File: src/rtl/jstk_cond_pkg.sv
// Shared defaults and FSM encoding for the joystick axis conditioner.
package jstk_cond_pkg;

  localparam int DATA_W_DEF = 10;
  localparam int CENTER_DEF = 512;

  typedef enum logic [1:0] {
    IDLE     = 2'd0,
    DEADBAND = 2'd1,
    FILTER   = 2'd2,
    SLEW     = 2'd3
  } state_e;

endpackage

File: src/rtl/jstk_axis_conditioner_if.sv
// Sample-in / conditioned-out bundle between the SPI joystick front end and the steering stages.
interface jstk_axis_conditioner_if
  import jstk_cond_pkg::*;
#(
  parameter int DATA_W = DATA_W_DEF
);

  logic [DATA_W-1:0] x_val;
  logic [DATA_W-1:0] y_val;
  logic              in_valid;
  logic [DATA_W-1:0] x_out;
  logic [DATA_W-1:0] y_out;
  logic              out_valid;
  logic              stale;

  modport master (
    output x_val, y_val, in_valid,
    input  x_out, y_out, out_valid, stale
  );

  modport slave (
    input  x_val, y_val, in_valid,
    output x_out, y_out, out_valid, stale
  );

endinterface

File: src/rtl/jstk_axis_cond.sv
// One joystick axis: deadband, optional 4-tap average (JSTK_AVG_EN) and slew limiter.
// Each stage is stepped by enables from the shared top-level FSM.
module jstk_axis_cond
  import jstk_cond_pkg::*;
#(
  parameter int DATA_W    = DATA_W_DEF,
  parameter int CENTER    = CENTER_DEF,
  parameter int DEADZONE  = 16,
  parameter int SLEW_STEP = 8
) (
  input  logic              clk,
  input  logic              rst,
  input  logic [DATA_W-1:0] val_i,
  input  logic              ld_raw_i,
  input  logic              ld_center_i,
  input  logic              db_en_i,
`ifdef JSTK_AVG_EN
  input  logic              avg_en_i,
`endif
  input  logic              slew_en_i,
  output logic [DATA_W-1:0] out_o
);

  localparam int                       SW   = DATA_W + 1;
  localparam logic [DATA_W-1:0]        CTR  = DATA_W'(CENTER);
  localparam logic signed [SW-1:0]     DZ   = SW'(DEADZONE);
  localparam logic signed [SW-1:0]     STEP = SW'(SLEW_STEP);

  function automatic logic [DATA_W-1:0] deadband(input logic [DATA_W-1:0] v);
    logic signed [SW-1:0] d;
    d = $signed({1'b0, v}) - $signed({1'b0, CTR});
    if ((d <= DZ) && (d >= -DZ)) begin
      return CTR;
    end else begin
      return v;
    end
  endfunction

  // Clamped step toward tgt; landing exactly on tgt when within reach prevents overshoot.
  function automatic logic [DATA_W-1:0] slew(input logic [DATA_W-1:0] cur,
                                             input logic [DATA_W-1:0] tgt);
    logic signed [SW-1:0] d;
    logic signed [SW-1:0] nxt;
    d = $signed({1'b0, tgt}) - $signed({1'b0, cur});
    if (d > STEP) begin
      nxt = $signed({1'b0, cur}) + STEP;
    end else if (d < -STEP) begin
      nxt = $signed({1'b0, cur}) - STEP;
    end else begin
      nxt = $signed({1'b0, tgt});
    end
    return nxt[DATA_W-1:0];
  endfunction

  logic [DATA_W-1:0] raw_q, raw_d;
  logic [DATA_W-1:0] tgt_q, tgt_d;
  logic [DATA_W-1:0] out_q, out_d;

`ifdef JSTK_AVG_EN
  localparam int                SUM_W   = DATA_W + 2;
  localparam logic [SUM_W-1:0]  SUM_RST = SUM_W'(4 * CENTER);

  logic [DATA_W-1:0] tap_q [4];
  logic [DATA_W-1:0] tap_d [4];
  logic [SUM_W-1:0]  sum_q, sum_d;

  // Running sum: drop the oldest tap, add the deadbanded sample.
  always_comb begin
    tap_d = tap_q;
    sum_d = sum_q;
    if (avg_en_i) begin
      tap_d[0] = tgt_q;
      tap_d[1] = tap_q[0];
      tap_d[2] = tap_q[1];
      tap_d[3] = tap_q[2];
      sum_d    = sum_q - {2'b00, tap_q[3]} + {2'b00, tgt_q};
    end else begin
      tap_d = tap_q;
      sum_d = sum_q;
    end
  end

  // Averaging buffer registers.
  always_ff @(posedge clk or negedge rst) begin
    if (!rst) begin
      tap_q <= '{CTR, CTR, CTR, CTR};
      sum_q <= SUM_RST;
    end else begin
      tap_q <= tap_d;
      sum_q <= sum_d;
    end
  end
`endif

  // tgt carries the deadband result, then the average, then feeds the slew stage.
  always_comb begin
    raw_d = raw_q;
    tgt_d = tgt_q;
    out_d = out_q;
    if (ld_raw_i) begin
      raw_d = val_i;
    end else begin
      raw_d = raw_q;
    end
    if (ld_center_i) begin
      tgt_d = CTR;
    end else if (db_en_i) begin
      tgt_d = deadband(raw_q);
`ifdef JSTK_AVG_EN
    end else if (avg_en_i) begin
      tgt_d = sum_d[SUM_W-1:2];
`endif
    end else begin
      tgt_d = tgt_q;
    end
    if (slew_en_i) begin
      out_d = slew(out_q, tgt_q);
    end else begin
      out_d = out_q;
    end
  end

  // Pipeline and output registers.
  always_ff @(posedge clk or negedge rst) begin
    if (!rst) begin
      raw_q <= CTR;
      tgt_q <= CTR;
      out_q <= CTR;
    end else begin
      raw_q <= raw_d;
      tgt_q <= tgt_d;
      out_q <= out_d;
    end
  end

  assign out_o = out_q;

endmodule

File: src/rtl/jstk_axis_conditioner.sv
// Two-axis joystick conditioner: shared FSM sequencing two jstk_axis_cond lanes plus idle timeout.
// Define JSTK_AVG_EN to include the FILTER stage and averaging buffer (latency 3 instead of 2).
module jstk_axis_conditioner
  import jstk_cond_pkg::*;
#(
  parameter int DATA_W      = DATA_W_DEF,
  parameter int CENTER      = CENTER_DEF,
  parameter int DEADZONE    = 16,
  parameter int SLEW_STEP   = 8,
  parameter int TIMEOUT_CYC = 10_000_000
) (
  input  logic                    clk,
  input  logic                    rst,
  jstk_axis_conditioner_if.slave  bus
);

  localparam int               CNT_W   = (TIMEOUT_CYC > 2) ? $clog2(TIMEOUT_CYC) : 1;
  localparam logic [CNT_W-1:0] CNT_MAX = CNT_W'(TIMEOUT_CYC - 1);

  state_e           state_q, state_d;
  logic [CNT_W-1:0] cnt_q, cnt_d;
  logic             stale_q, stale_d;
  logic             out_valid_q, out_valid_d;
  logic             accept_s, wrap_s;
  logic             ld_raw_s, ld_center_s, db_en_s, slew_en_s;
`ifdef JSTK_AVG_EN
  logic             avg_en_s;
`endif

  // Next state, idle counter and stage enables; a sample beats a simultaneous timeout.
  always_comb begin
    accept_s    = bus.in_valid && (state_q == IDLE);
    wrap_s      = (cnt_q == CNT_MAX);
    state_d     = state_q;
    stale_d     = stale_q;
    out_valid_d = 1'b0;
    ld_raw_s    = 1'b0;
    ld_center_s = 1'b0;
    db_en_s     = 1'b0;
    slew_en_s   = 1'b0;
`ifdef JSTK_AVG_EN
    avg_en_s    = 1'b0;
`endif
    if (accept_s || wrap_s) begin
      cnt_d = {CNT_W{1'b0}};
    end else begin
      cnt_d = cnt_q + CNT_W'(1);
    end
    case (state_q)
      IDLE: begin
        if (accept_s) begin
          ld_raw_s = 1'b1;
          stale_d  = 1'b0;
          state_d  = DEADBAND;
        end else if (wrap_s) begin
          ld_center_s = 1'b1;
          stale_d     = 1'b1;
          state_d     = SLEW;
        end else begin
          state_d = IDLE;
        end
      end
      DEADBAND: begin
        db_en_s = 1'b1;
`ifdef JSTK_AVG_EN
        state_d = FILTER;
`else
        state_d = SLEW;
`endif
      end
      FILTER: begin
`ifdef JSTK_AVG_EN
        avg_en_s = 1'b1;
        state_d  = SLEW;
`else
        state_d  = IDLE;
`endif
      end
      SLEW: begin
        slew_en_s   = 1'b1;
        out_valid_d = 1'b1;
        state_d     = IDLE;
      end
      default: begin
        state_d = IDLE;
      end
    endcase
  end

  // Control registers.
  always_ff @(posedge clk or negedge rst) begin
    if (!rst) begin
      state_q     <= IDLE;
      cnt_q       <= {CNT_W{1'b0}};
      stale_q     <= 1'b0;
      out_valid_q <= 1'b0;
    end else begin
      state_q     <= state_d;
      cnt_q       <= cnt_d;
      stale_q     <= stale_d;
      out_valid_q <= out_valid_d;
    end
  end

  jstk_axis_cond #(
    .DATA_W(DATA_W), .CENTER(CENTER), .DEADZONE(DEADZONE), .SLEW_STEP(SLEW_STEP)
  ) u_x (
    .clk(clk), .rst(rst), .val_i(bus.x_val),
    .ld_raw_i(ld_raw_s), .ld_center_i(ld_center_s), .db_en_i(db_en_s),
`ifdef JSTK_AVG_EN
    .avg_en_i(avg_en_s),
`endif
    .slew_en_i(slew_en_s), .out_o(bus.x_out)
  );

  jstk_axis_cond #(
    .DATA_W(DATA_W), .CENTER(CENTER), .DEADZONE(DEADZONE), .SLEW_STEP(SLEW_STEP)
  ) u_y (
    .clk(clk), .rst(rst), .val_i(bus.y_val),
    .ld_raw_i(ld_raw_s), .ld_center_i(ld_center_s), .db_en_i(db_en_s),
`ifdef JSTK_AVG_EN
    .avg_en_i(avg_en_s),
`endif
    .slew_en_i(slew_en_s), .out_o(bus.y_out)
  );

  assign bus.out_valid = out_valid_q;
  assign bus.stale     = stale_q;

endmodule

File: src/flat_wrapper.sv
// flat-port wrapper written by rule: the top's interface ports become plain ports
module jstk_axis_conditioner_flat import jstk_cond_pkg::*;
#(
  parameter int DATA_W      = DATA_W_DEF,
  parameter int CENTER      = CENTER_DEF,
  parameter int DEADZONE    = 16,
  parameter int SLEW_STEP   = 8,
  parameter int TIMEOUT_CYC = 10_000_000
)
  (clk, rst, bus_x_val, bus_y_val, bus_in_valid, bus_x_out, bus_y_out, bus_out_valid, bus_stale);
  jstk_axis_conditioner_if #(.DATA_W(DATA_W)) bus_i ();
  input  logic clk;
  input  logic rst;
  input wire logic [$bits(bus_i.x_val)-1:0] bus_x_val;
  input wire logic [$bits(bus_i.y_val)-1:0] bus_y_val;
  input wire logic [$bits(bus_i.in_valid)-1:0] bus_in_valid;
  output wire logic [$bits(bus_i.x_out)-1:0] bus_x_out;
  output wire logic [$bits(bus_i.y_out)-1:0] bus_y_out;
  output wire logic [$bits(bus_i.out_valid)-1:0] bus_out_valid;
  output wire logic [$bits(bus_i.stale)-1:0] bus_stale;
  assign bus_i.x_val = bus_x_val;
  assign bus_i.y_val = bus_y_val;
  assign bus_i.in_valid = bus_in_valid;
  assign bus_x_out = bus_i.x_out;
  assign bus_y_out = bus_i.y_out;
  assign bus_out_valid = bus_i.out_valid;
  assign bus_stale = bus_i.stale;
  jstk_axis_conditioner #(.DATA_W(DATA_W), .CENTER(CENTER), .DEADZONE(DEADZONE), .SLEW_STEP(SLEW_STEP), .TIMEOUT_CYC(TIMEOUT_CYC)) u_core (.clk(clk), .rst(rst), .bus(bus_i));
endmodule
File: config.mk
export PLATFORM = asap7
export DESIGN_NAME = jstk_axis_conditioner_flat
export DESIGN_NICKNAME = d
export VERILOG_FILES = /design/src/rtl/jstk_cond_pkg.sv /design/src/rtl/jstk_axis_conditioner_if.sv /design/src/rtl/jstk_axis_cond.sv /design/src/rtl/jstk_axis_conditioner.sv /design/src/flat_wrapper.sv
export SDC_FILE = /design/constraint.sdc
export NUM_CORES = 1
export LEC_CHECK = 0
export BUFFER_PORTS_ARGS = -buffer_cell BUFx4_ASAP7_75t_R
export CAP_MARGIN = 25
export CORE_MARGIN = 1.5
export CORE_UTILIZATION = 45
export CORNER = BC
export DETAILED_ROUTE_END_ITERATION = 7
export PLACE_DENSITY = 0.71
export SLEW_MARGIN = 10
export SYNTH_ARGS = -nofsm -noshare
export SYNTH_HDL_FRONTEND = slang
export SYNTH_SLANG_ARGS = --single-unit
File: constraint.sdc
# times in ps, capacitances in fF
create_clock -name clk -period 513 [get_ports clk]
set_input_delay 102.6 -clock clk [delete_from_list [all_inputs] [get_ports clk]]
set_output_delay 102.6 -clock clk [all_outputs]
set_load 1 [all_outputs]
Yosys cells after proc, flatten, opt, wreduce, memory -nomap -nowiden
Index checks and enable logic that the tools add are counted.

cells by class
  add/sub/neg operators = 9
  $mul = 0
  divide/modulo/power cells = 0
  magnitude comparators = 8
  equal/unequal tests = 4
  shifts and indexed selects = 0
  mux-type cells = 23
  bitwise logic cells = 0
  reduce and logical (&&, ||, !) cells = 9

operator list
  kind                    count
  $mux 10                 10
  $add 24x1->24 const B   1
  $eq 24x24->1 const B    1
  $mux 24                 1
  $ge 11x5->1 const B     2
  $gt 11x5->1 const B     2
  $le 11x6->1 const B     2
  $lt 11x4->1 const B     2
  $sub 10x10->11          2
  $sub 10x10->11 const B  2
  $add 10x4->10 const B   2
  $sub 10x4->10 const B   2
  $mux 1                  9
  $pmux 2 s3              1
  $eq 2x2->1 const B      2
  $mux 2                  2
  $reduce_bool 2->1       2
  $logic_and 1x1->1       3
  $eq 2x1->1 const B      1
  $logic_not 2->1         1
  $reduce_and 2->1        1
  $reduce_or 2->1         1
  $logic_or 1x1->1        1

storage, ports and cells
  bits in registers = 88
  latch bits = 0
  bits in writable memories = 0
  bits in read-only memories = 0
  input bits = 23
  memories = 0

Longest topological paths before layout
Gate-level depths: netlist of the first run.

  depth in word-level cells = 6
  gate-level depth with buffers = 11

By module
From an unflattened synthesis of the first run, not the netlist that was laid out.

unflattened totals
  cells, all modules = 620
  area, all modules = 90.134 um2

modules (own cells, without submodules)
  module                 times used  cells an instance  area each (um2)  sequential area each (um2)
  jstk_axis_cond         2           245                34.905           11.372
  jstk_axis_conditioner  1           130                20.325           10.614

Least setup slack after synthesis of the first run
OpenSTA, ideal clock, no wires.

  path kind = register to register
  from = register u_core.cnt_q[0]
  to = register u_core.cnt_q[23]
  library setup time = 14.6 ps
  arrival = 311.8 ps
  required time = 498.4 ps
  path slack = 186.6 ps
  cell stages (with the launch flop) = 10
  period minus slack after synthesis = 326.4 ps
  cells stage by stage = DFFASRHQNx1 -> OR5x1 -> OR5x1 -> OR4x1 -> OR3x1 -> OR2x2 -> OR3x2 -> OR4x1 -> XNOR2x1 -> AND2x2

on the way
  longest elaborated chain between the ends = 3
  elaborated cells between the ends (all ways) = 4

ends and longest elaborated chain
  element                                                line                         RTL
  start: declaration                                     jstk_axis_conditioner.sv:21  logic [CNT_W-1:0] cnt_q, cnt_d;
  start signal: assignment                               jstk_axis_conditioner.sv:94  cnt_q <= {CNT_W{1'b0}};
  start signal: assignment                               jstk_axis_conditioner.sv:99  cnt_q <= cnt_d;
  branches (longest 2 deep; another with $add 24x1->24)  n/a
  $mux 24 *                                              jstk_axis_conditioner.sv:44  if (accept_s || wrap_s) begin
  net u_core.cnt_d[23]                                   jstk_axis_conditioner.sv:21

Mark *: on every way through the listed nets, which the timed path passes.
A chain may end at the register's enable or synchronous reset.

Final worst setup path of the first run
  from = register u_core.u_x.out_q[6], in the netlist u_core.u_x.out_o[6]
  to = register u_core.u_x.out_q[5], in the netlist u_core.u_x.out_o[5]

on the way
  longest elaborated chain between the ends = 4
  elaborated cells between the ends (all ways) = 5

ends and longest elaborated chain
  element                   line                   RTL
  start: declaration        jstk_axis_cond.sv:57   logic [DATA_W-1:0] out_q, out_d;
  start signal: assignment  jstk_axis_cond.sv:132  out_q <= out_d;
  $sub 10x10->11 *          jstk_axis_cond.sv:44   d = $signed({1'b0, tgt}) - $signed({1'b0, cur});
  $lt 11x4->1               jstk_axis_cond.sv:47   end else if (d < -STEP) begin
  $mux 10                   jstk_axis_cond.sv:47
  $mux 10 *                 jstk_axis_cond.sv:45   if (d > STEP) begin

Mark *: on every way between the ends. The rest lies on a longest branch, timed or not.

==> metrics.md, run 1 <==
| Metric | Value |
|---|---|
| Post-synthesis compound-gate area fraction | `0.261` |
| CP Capture Type | `flip-flop` |
| H-tree Lvls | `3` |
| Die Span X | `17.1 um` |
| Initial core utilization | `0.460` |
| Commonest non-fill, non-tap cells in the layout | `88 x DFFASRHQNx1, 88 x TIEHIx1, 56 x INVx1` |
| Mapped Area | `88.9 um^2` |
| Vias | `6,174` |
| Clock Sinks | `88` |
| Number of global-route vias before repair | `5,590` |
| Final period util | `0.668` |
| Antenna Diode Count | `0` |
| Final Skew | `3.39 ps` |
| Post-CTS Setup Bufs | `0` |
| Root Buffer | `BUFx4` |
| Gr usage total | `0.0709` |
| Final Max Tran Viols | `0` |
| CTS Buf Count | `9` |
| Fin cells | `832` |
| Via/cell ratio | `7.42` |
| Syn Inst Count | `611` |
| Outcome | `completed` |
| Fmax | `2920 MHz` |
| Mean Syn Cell Area | `0.145 um^2` |
| Synth Flop Type | `DFFASRHQNx1` |
| Routed Antenna Nets | `0` |
| Die Span Y | `17.1 um` |
| Worst-Margin Slew | `282 ps` |
| Max-slew headroom | `0.119` |
| HP Class | `reg2reg` |
| GRT overflow | `0` |
| Kind of critical path | `reg2reg` |
| DR WL/cell | `2.01 um` |
| Overall Power | `1.89 mW` |
| Share of layout cells above drive strength 1 | `0.293` |
| Seq/Total Area, Yosys | `0.375` |
| Most used cell, CP | `AO21x1` |
| DRC errors left | `0` |
| Setup-failing EPs final | `0` |
| CTS tree | `built` |
| Final #Nets | `749` |
| Largest net degree at the start of global routing | `89` |
| Xor/xnor share of the synthesized area | `0.0760` |
| CP delay by family, top | `compound AO/OA/AOI/OAI gates` |
| Port Buffers | `44` |
| Power per Cell Area | `18,900 mW/mm^2` |
| Reg area | `33.4 um^2` |
| Clk Latency, worst-skew pair | `48 ps` |
| Main combinational cell family by area after synthesis | `compound AO/OA/AOI/OAI gates` |
| Routability cong. | `0.585` |
| Hold_buf cts | `0` |
| Maxcap violations | `0` |
| Worst Path Arrival | `378 ps` |
| Detailed placement HPWL | `1280 um` |
| Area added between synthesis and finish | `12.3%` |
| CTS resizes | `0` |
| Fin. Hold Viols | `0` |
| RSZ-0062 raised after global routing | `no` |
| Synth warn | `1` |
| Post-synth ARST share | `1.00` |
| WP data required | `548 ps` |
| Row count | `51` |
| Distinct cell type count after synthesis | `41` |
| First-pass detailed-route iteration total | `4` |
| Core ar. | `193 um^2` |
| Leakage power | `49.9 nW` |
| CTS Buffer Depth | `2` |
| Multi-input gate area | `50.9 um^2` |
| Startpoint types | `flip-flop` |
| Peak supply drop | `0.00419 V` |
| Routed WL | `1670 um` |
| #FFs+latches synth | `88` |
| Area fraction in and, or, nand and nor cells after synthesis | `0.228` |
| Die area | `291 um^2` |
| Filler cells | `977` |
| Setup tns final | `0 ps` |
| Bufs and invs on worst path | `1` |
| Ports | `45` |
| Initial detailed-routing violation count | `220` |
| Crit-path slowest cell | `DFFASRHQNx1` |
| Clock Pin Slew Worst Setup and Hold Paths | `18 ps` |
| Placed Instances | `817` |
| Area share of fa/ha/maj cells after synthesis | `0.00738` |
| CP cell instances | `INVx1 > AO21x1 > AO32x1 > AO21x1 > XNOR2x2 > AND5x1 > AO21x1 > AND3x1 > AO221x1` |
| First-pass GRT wire length | `2730 um` |
| CP peak stage delay | `78 ps` |
| Tmin final | `343 ps` |
| CP max FO | `12` |
[per-stage QoR]
step	worst slack (ps)	util	instance area [um^2]	hold WS, ps
after floorplan	187	-	92.7	40.8
after global placement	179	0.508	98.2	42.5
after detailed placement	176	0.508	98.2	42.1
after CTS	172	0.516	99.8	42.2
after global routing	162	0.516	99.8	43.3
final	170	0.516	99.8	41.3
[report_power, final]
group          total (mW)  internal (mW)  switching (mW)  leakage [nW]
Clock               0.156         0.0709          0.0850          1.27
Combinational        1.19          0.621           0.570          38.7
Sequential          0.542          0.368           0.173          9.85
Total                1.89           1.06           0.829          49.9
[synth_stat cells (all sizes together), types with 6 or more instances]
cell type,instances,area share
AO32,6,0.0079
AO22,11,0.016
XOR2,11,0.020
AND2,30,0.030
OR2,11,0.011
AO221,6,0.0098
DFFASRHQN,88,0.38
OA21,17,0.020
OA31,6,0.015
AOI21,8,0.011
OA211,14,0.018
NAND2,45,0.044
AO21,36,0.035
AO31,11,0.029
AND3,40,0.039
OR4,10,0.011
OAI21,9,0.012
OAI22,18,0.030
XNOR2,31,0.056
OR5,8,0.011
NOR2,31,0.031
OR3,23,0.023
INV,56,0.028
AND4,14,0.016
BUF,29,0.024
[state kept, by name, summed over array words and instances (netlist names)]
name,cells
u_core.bus.out_valid,1
u_core.bus.stale,1
u_core.cnt_q,24
u_core.state_q,2
u_core.u_x.out_o,10
u_core.u_x.raw_q,10
u_core.u_x.tgt_q,10
u_core.u_y.out_o,10
u_core.u_y.raw_q,10
u_core.u_y.tgt_q,10
[worst reg2reg max path: stages (launching register included)]
cell         delay [ps]
DFFASRHQNx1          78
INVx1                30
AO21x1               24
AO32x1               22
AO21x1               21
XNOR2x2              23
AND5x1               42
AO21x1               36
AND3x1               31
AO221x1              23
[logic make-up (layout without fill, tap and decap cells)]
group           Yosys count  after routing
simple gates            220            220
compound gates          170            170
flops                    88             88
buf+inv                  85            117
xor+xnor                 42             42
fa+ha+maj                 5              5
other cells               1             88
[layout make-up]
type | instances | area share
inverter | 56 | 0.0245
timing repair buffer | 46 | 0.0468
tie | 88 | 0.0386
sequential | 88 | 0.334
clock inverter | 2 | 0.00161
multi-input combinational | 437 | 0.510
clock buffer | 13 | 0.0148
tap | 102 | 0.0298
[per-layer routing]
layer  wire [um]  track usage  up-vias
M1             -            -     2343
M4           128       0.0183       45
M6             0            0        0
M5            39       0.0154        0
M2           664        0.170     3471
M7             0            0        -
M3           838        0.141      315
[path summary, 6_finish.rpt]
| kind | startpoint | end | slack, ps | depth (start not counted) |
|---|---|---|---|---|
| max | u_core.u_x.out_o[6]$_DFFE_PN0P_ | u_core.u_x.out_o[5]$_DFFE_PN0P_ | 170 | 9 |
| min | u_core.u_y.raw_q[0]$_DFFE_PN0P_ | u_core.u_y.tgt_q[0]$_DFFE_PN0P_ | 41 | 1 |
| max reg2reg | u_core.u_x.out_o[6]$_DFFE_PN0P_ | u_core.u_x.out_o[5]$_DFFE_PN0P_ | 170 | 9 |
| min reg2reg | u_core.u_y.raw_q[0]$_DFFE_PN0P_ | u_core.u_y.tgt_q[0]$_DFFE_PN0P_ | 41 | 1 |
| max in group asynchronous | rst | u_core.u_y.raw_q[9]$_DFFE_PN1P_ | 322 | 1 |
| min in group asynchronous | rst | u_core.u_x.out_o[7]$_DFFE_PN0P_ | 63 | 1 |
(Power assumes the default switching activity.)
==> inputs of run 2 (changes only) <==
- clock period: 513 -> 340 ps (I/O delays scaled with it)
==> metrics.md, run 2 (synthesized netlist as in run 1, its figures left out) <==
| Metric | Value |
|---|---|
| Outcome | `completed` |
| CTS tree | `built` |
| Leakage power | `52.6 nW (+5.4%)` |
| WL M3 | `891 um (+6.3%)` |
| Root Buffer | `BUFx4` |
| Share of layout cells above drive strength 1 | `0.322 (+0.0288)` |
| Die Span X | `17.1 um (unchanged)` |
| Reg with most FFs | `u_core.cnt_q` |
| Power share of the clock group | `0.083 (about the same)` |
| Routed Antenna Nets | `0 (unchanged)` |
| Sw frac | `0.436 (-0.00268)` |
| Initial detailed-routing violation count | `101 (-54%)` |
| Worst Path Arrival | `368 ps (-10 ps)` |
| Final Skew | `3.84 ps (+0.443 ps)` |
| CP Capture Type | `flip-flop` |
| Area added between synthesis and finish | `15.3%` |
| Largest net degree at the start of global routing | `79 (-11%)` |
| Sequential power share | `0.251 (-0.036)` |
| Setup-failing EPs final | `0 (unchanged)` |
| Via/cell ratio | `7.37 (-0.73%)` |
| Clock Sinks | `88 (unchanged)` |
| Clk Latency, worst-skew pair | `49 ps (about the same)` |
| Die area | `291 um^2 (unchanged)` |
| Commonest non-fill, non-tap cells in the layout | `88 x DFFASRHQNx1, 88 x TIEHIx1, 56 x INVx1` |
| Power per Cell Area | `28,600 mW/mm^2 (+51%)` |
| Setup tns final | `0 ps (unchanged)` |
| Startpoint types | `flip-flop` |
| Routed length on M2 | `635 um (-4.4%)` |
| GRT overflow | `0 (unchanged)` |
| Comb pwr share | `0.666 (+0.035)` |
| Max-slew headroom | `0.177 (+0.0579)` |
| HP Class | `in2async` |
| Worst setup margin | `8.97 ps (-161 ps)` |
| Gr usage total | `0.0724 (+0.00154)` |
| Routed WL | `1730 um (+3.9%)` |
| Port Buffers | `44 (unchanged)` |
| H-tree Lvls | `3 (unchanged)` |
| Worst-Margin Slew | `263 ps (-18.5 ps)` |
| Number of flip-flops in the largest register | `24 (unchanged)` |
| Tmin final | `331 ps (-11.8 ps)` |
| Post-CTS Setup Bufs | `0 (unchanged)` |
| Die Span Y | `17.1 um (unchanged)` |
| Detailed placement HPWL | `1350 um (+5.3%)` |
| Placement Setup Slack | `13.6 ps (-162 ps)` |
| Maxcap violations | `0 (unchanged)` |
| Internal | `1.66 mW (+56%)` |
| End-of-flow core utilization | `0.530 (+0.0140)` |
| First-pass GRT wire length | `2790 um (+1.9%)` |
| Fin. Hold Viols | `0 (unchanged)` |
| WP data required | `377 ps (-171 ps)` |
| Final #Nets | `779 (+4.0%)` |
| Initial core utilization | `0.460 (unchanged)` |
| Routability cong. | `0.576 (-1.5%)` |
| CTS Buf Count | `9 (unchanged)` |
| Row count | `51 (unchanged)` |
| Ports | `45 (unchanged)` |
| Kind of critical path | `reg2reg` |
| Peak supply drop | `0.00699 V (+67%)` |
| Net switching power | `1.28 mW (+54%)` |
| CP max FO | `11 (-1)` |
| CTS resizes | `0 (unchanged)` |
| Final Max Tran Viols | `0 (unchanged)` |
| Core ar. | `193 um^2 (unchanged)` |
| Vias | `6,357 (+3.0%)` |
| First-pass detailed-route iteration total | `4 (unchanged)` |
| DRC errors left | `0 (unchanged)` |
| Fmax | `3020 MHz (+3.6%)` |
| Hold_buf cts | `0 (unchanged)` |
| Final period util | `0.974 (+0.305)` |
| CTS Buffer Depth | `2 (unchanged)` |
| DR WL/cell | `2.01 um (+0.16%)` |
| Antenna Diode Count | `0 (unchanged)` |
| M4 routed WL | `169 um (+32%)` |
| Clock Pin Slew Worst Setup and Hold Paths | `20 ps (+2 ps)` |
| RSZ-0062 raised after global routing | `no` |
| Number of global-route vias before repair | `5,827 (+4.2%)` |
==> run 2: changes by cell type in the layout (fill, tap and decap cells not counted) <==
cell,change
INVx4,-1
INVx3,+2
BUFx3,+30
INVx5,+1
BUFx2,-1
==> run 2: final timing paths <==
path | startpoint | to | slack [ps] | cells after the start
min in group clk | bus_x_val[8] | u_core.u_x.raw_q[8]$_DFFE_PN0P_ | 36 | 2
max | u_core.u_y.out_o[5]$_DFFE_PN0P_ | u_core.u_y.out_o[6]$_DFFE_PN0P_ | 9 | 9
max reg2reg | u_core.u_y.out_o[5]$_DFFE_PN0P_ | u_core.u_y.out_o[6]$_DFFE_PN0P_ | 9 | 9
min | rst | u_core.u_x.out_o[5]$_DFFE_PN0P_ | 25 | 1
min reg2reg | u_core.u_y.raw_q[1]$_DFFE_PN0P_ | u_core.u_y.tgt_q[1]$_DFFE_PN0P_ | 39 | 1
max in group asynchronous | rst | u_core.u_x.raw_q[2]$_DFFE_PN0P_ | 177 | 2
==> run 2: power groups by stage <==
stage / sequential (mW) / combinational (mW) / clock [mW]
after global placement: 0.744 / 1.92 / 0
after floorplan: 0.723 / 1.67 / 0
after global routing: 0.749 / 2.02 / 0.258
final: 0.737 / 1.95 / 0.244
after detailed placement: 0.748 / 1.94 / 0
after CTS: 0.737 / 1.95 / 0.248
==> run 2: per-layer routing <==
layer	up-vias	global-route usage	share of wire
M7	-	0	0
M1	2405	-	-
M2	3558	0.162	0.37
M5	0	0.0162	0.022
M6	0	0	0
M3	352	0.152	0.51
M4	42	0.0202	0.097
==> run 2: cell type report <==
class | count | area (um^2)
timing repair buffer | 76 | 7.29
clock buffer | 12 | 1.40
tap | 102 | 2.97
clock inverter | 4 | 0.321
inverter | 56 | 2.45
tie | 88 | 3.85
fill | 915 | 90.8
multi-input combinational | 437 | 50.9
sequential | 88 | 33.4
==> run 2: through the flow <==
| stage | power, mW | cell area, um^2 | hold WS (ps) | instances |
|---|---|---|---|---|
| 6_report | 2.94 | 102 | 25.3 | 863 |
| 5_1_grt | 3.03 | 102 | 31.8 | 863 |
| 4_1_cts | 2.93 | 102 | 33.8 | 863 |
| 3_5_place_dp | 2.69 | 101 | 42.3 | 847 |
| 3_3_place_gp | 2.67 | 101 | 42.4 | 847 |
| 2_1_floorplan | 2.40 | 92.7 | 40.8 | 698 |
==> run 2: critical path: stages, from the launching register on <==
cell	delay, ps
DFFASRHQNx1	67
XNOR2x2	36
AND2x2	19
AND3x1	18
OR3x1	22
AO222x2	30
OR5x1	42
NAND2x1	37
AND3x1	26
OA31x2	20
==> inputs of run 3 (changes only) <==
--- a/config.mk
+++ b/config.mk
@@ -8,5 +8,4 @@
 export BUFFER_PORTS_ARGS = -buffer_cell BUFx4_ASAP7_75t_R
 export CAP_MARGIN = 25
-export CORE_MARGIN = 1.5
 export CORE_UTILIZATION = 45
 export CORNER = BC
==> constraint.sdc (replaced) <==
# times in ps, capacitances in fF
create_clock -name clk -period 340 [get_ports clk]
set_input_delay 85 -clock clk [delete_from_list [all_inputs] [get_ports clk]]
set_output_delay 85 -clock clk [all_outputs]
set_load 1 [all_outputs]
==> metrics.md, run 3 (synthesized netlist as in run 1, its figures left out) <==
| Metric | Value |
|---|---|
| Kind of critical path | `reg2reg` |
| Maxcap violations | `0 (unchanged)` |
| Reg with most FFs | `u_core.cnt_q` |
| H-tree Lvls | `3 (unchanged)` |
| Via/cell ratio | `7.45 (+1.2%)` |
| Vias | `6,448 (+1.4%)` |
| CP max FO | `5 (-6)` |
| Area added between synthesis and finish | `16.3%` |
| DRC errors left | `0 (unchanged)` |
| HP Class | `reg2reg` |
| Routed Antenna Nets | `0 (unchanged)` |
| Die Span X | `16.1 um (-5.9%)` |
| Clock Sinks | `88 (unchanged)` |
| Worst reg-to-reg setup slack | `12 ps (+3 ps)` |
| Core ar. | `193 um^2 (-0.38%)` |
| Initial detailed-routing violation count | `175 (+73%)` |
| Worst-Margin Slew | `157 ps (-107 ps)` |
| CTS Buffer Depth | `2 (unchanged)` |
| Max-slew headroom | `0.510 (+0.333)` |
| Worst setup margin | `11.6 ps (+2.59 ps)` |
| WP data required | `376 ps (about the same)` |
| Setup tns final | `0 ps (unchanged)` |
| Fmax | `3040 MHz (+0.79%)` |
| Die area | `258 um^2 (-11%)` |
| Placement Setup Slack | `17.1 ps (+3.45 ps)` |
| Routability cong. | `0.589 (+2.2%)` |
| Port Buffers | `44 (unchanged)` |
| DR WL/cell | `2.03 um (+1.3%)` |
| Root Buffer | `BUFx4` |
| CTS resizes | `0 (unchanged)` |
| Placed Area | `101 um^2 (+0.17%)` |
| Min-Delay Startpoint | `u_core.u_x.raw_q[3]$_DFFE_PN0P_` |
| Share of layout cells above drive strength 1 | `0.324 (+0.00178)` |
| Number of global-route vias before repair | `5,834 (+0.12%)` |
| Number of flip-flops in the largest register | `24 (unchanged)` |
| Antenna Diode Count | `0 (unchanged)` |
| Ports | `45 (unchanged)` |
| CP Capture Type | `flip-flop` |
| First-pass GRT wire length | `2870 um (+3.0%)` |
| Startpoint types | `flip-flop` |
| Post-CTS Setup Bufs | `0 (unchanged)` |
| CTS tree | `built` |
| Detailed placement HPWL | `1340 um (-0.80%)` |
| Peak supply drop | `0.00668 V (-4.4%)` |
| Outcome | `completed` |
| Hold_buf cts | `0 (unchanged)` |
| WHS Path Cells | `1` |
| Final period util | `0.966 (-0.00761)` |
| Largest net degree at the start of global routing | `61 (-23%)` |
| FF-to-FF End | `u_core.cnt_q[23]$_DFF_PN0_` |
| Commonest non-fill, non-tap cells in the layout | `88 x DFFASRHQNx1, 88 x TIEHIx1, 56 x INVx1` |
| Clk Latency, worst-skew pair | `49 ps (about the same)` |
| Initial core utilization | `0.461 (+0.00178)` |
| Final #Nets | `781 (+0.26%)` |
| CTS Buf Count | `9 (unchanged)` |
| Fin. Hold Viols | `0 (unchanged)` |
| GRT overflow | `0 (unchanged)` |
| Hold EP | `u_core.u_x.tgt_q[3]$_DFFE_PN0P_` |
| Setup-failing EPs final | `0 (unchanged)` |
| Tmin final | `328 ps (-2.59 ps)` |
| Reg2reg start | `u_core.cnt_q[9]$_DFF_PN0_` |
| Routed WL | `1760 um (+1.5%)` |
| Row count | `51 (unchanged)` |
| Worst Path Arrival | `364 ps (-4 ps)` |
| FF-to-FF path depth | `9 (unchanged)` |
| Die Span Y | `16.1 um (-5.9%)` |
| Final Skew | `3.69 ps (-0.150 ps)` |
| Power per Cell Area | `29,000 mW/mm^2 (+1.2%)` |
| Final Max Tran Viols | `0 (unchanged)` |
| First-pass detailed-route iteration total | `4 (unchanged)` |
| Leakage power | `53.3 nW (+1.4%)` |
| RSZ-0062 raised after global routing | `no` |
| Fin area | `103 um^2 (+0.81%)` |
| Clock Pin Slew Worst Setup and Hold Paths | `22 ps (+2 ps)` |
| Gr usage total | `0.0828 (+0.0104)` |
## run 3: cell types whose count changed in the layout (fill, tap and decap cells not counted)
cell          delta
CKINVDCx5p33     +1
BUFx12           +3
BUFx3            +2
INVx5            +1
BUFx2            -1
BUFx8            -1
INVx3            -3
## run 3: worst max path at each step
stage	startpoint	to	slack, ps	cells after the start
3_3_place_gp	u_core.u_y.tgt_q[4]$_DFFE_PN0P_	u_core.u_y.out_o[6]$_DFFE_PN0P_	22	9
4_1_cts	u_core.u_y.tgt_q[2]$_DFFE_PN0P_	u_core.u_y.out_o[6]$_DFFE_PN0P_	13	9
5_1_grt	u_core.u_y.tgt_q[4]$_DFFE_PN0P_	u_core.u_y.out_o[6]$_DFFE_PN0P_	5	9
6_report	u_core.cnt_q[9]$_DFF_PN0_	u_core.cnt_q[23]$_DFF_PN0_	12	9
3_5_place_dp	u_core.u_y.tgt_q[4]$_DFFE_PN0P_	u_core.u_y.out_o[6]$_DFFE_PN0P_	17	9
2_1_floorplan	u_core.cnt_q[0]$_DFF_PN0_	u_core.cnt_q[23]$_DFF_PN0_	14	9
## run 3: final cells by class
class	instances	area (um^2)
well taps	102	2.97
fillers	948	89.3
clock buffers	13	1.85
inverters	56	2.45
tie cells	88	3.85
clock inverters	3	0.525
flip-flops and latches	88	33.4
multi-input cells	437	50.9
repair buffers	78	7.46
## run 3: metal layers
metal	wire length, um	up-vias	track usage
M5	27	0	0.0137
M2	684	3627	0.204
M7	0	-	0
M4	162	36	0.0212
M3	886	377	0.165
M6	0	0	0
M1	-	2408	-
## run 3: critical path, cell delays in order, from the launching register on
cell and delay, ps:
DFFASRHQNx1 53, OR4x1 35, OR5x1 43, OR4x1 37, OR3x1 30, OR2x2 23
OR3x2 31, OR4x1 34, XNOR2x1 10, AND2x2 16
## run 3: where the power goes
part           switching [mW]  internal [mW]
clock network           0.145          0.150
registers               0.181          0.554
logic                   0.966          0.999
total                    1.29           1.70
## run 3: stage by stage
stage	power [mW]	hold slack [ps]	cells	util
5_1_grt	3.09	41.9	865	0.537
4_1_cts	2.99	40.5	865	0.537
6_report	2.99	39.4	865	0.537
2_1_floorplan	2.40	40.8	698	-
3_3_place_gp	2.67	42.1	849	0.524
3_5_place_dp	2.70	42.3	849	0.524
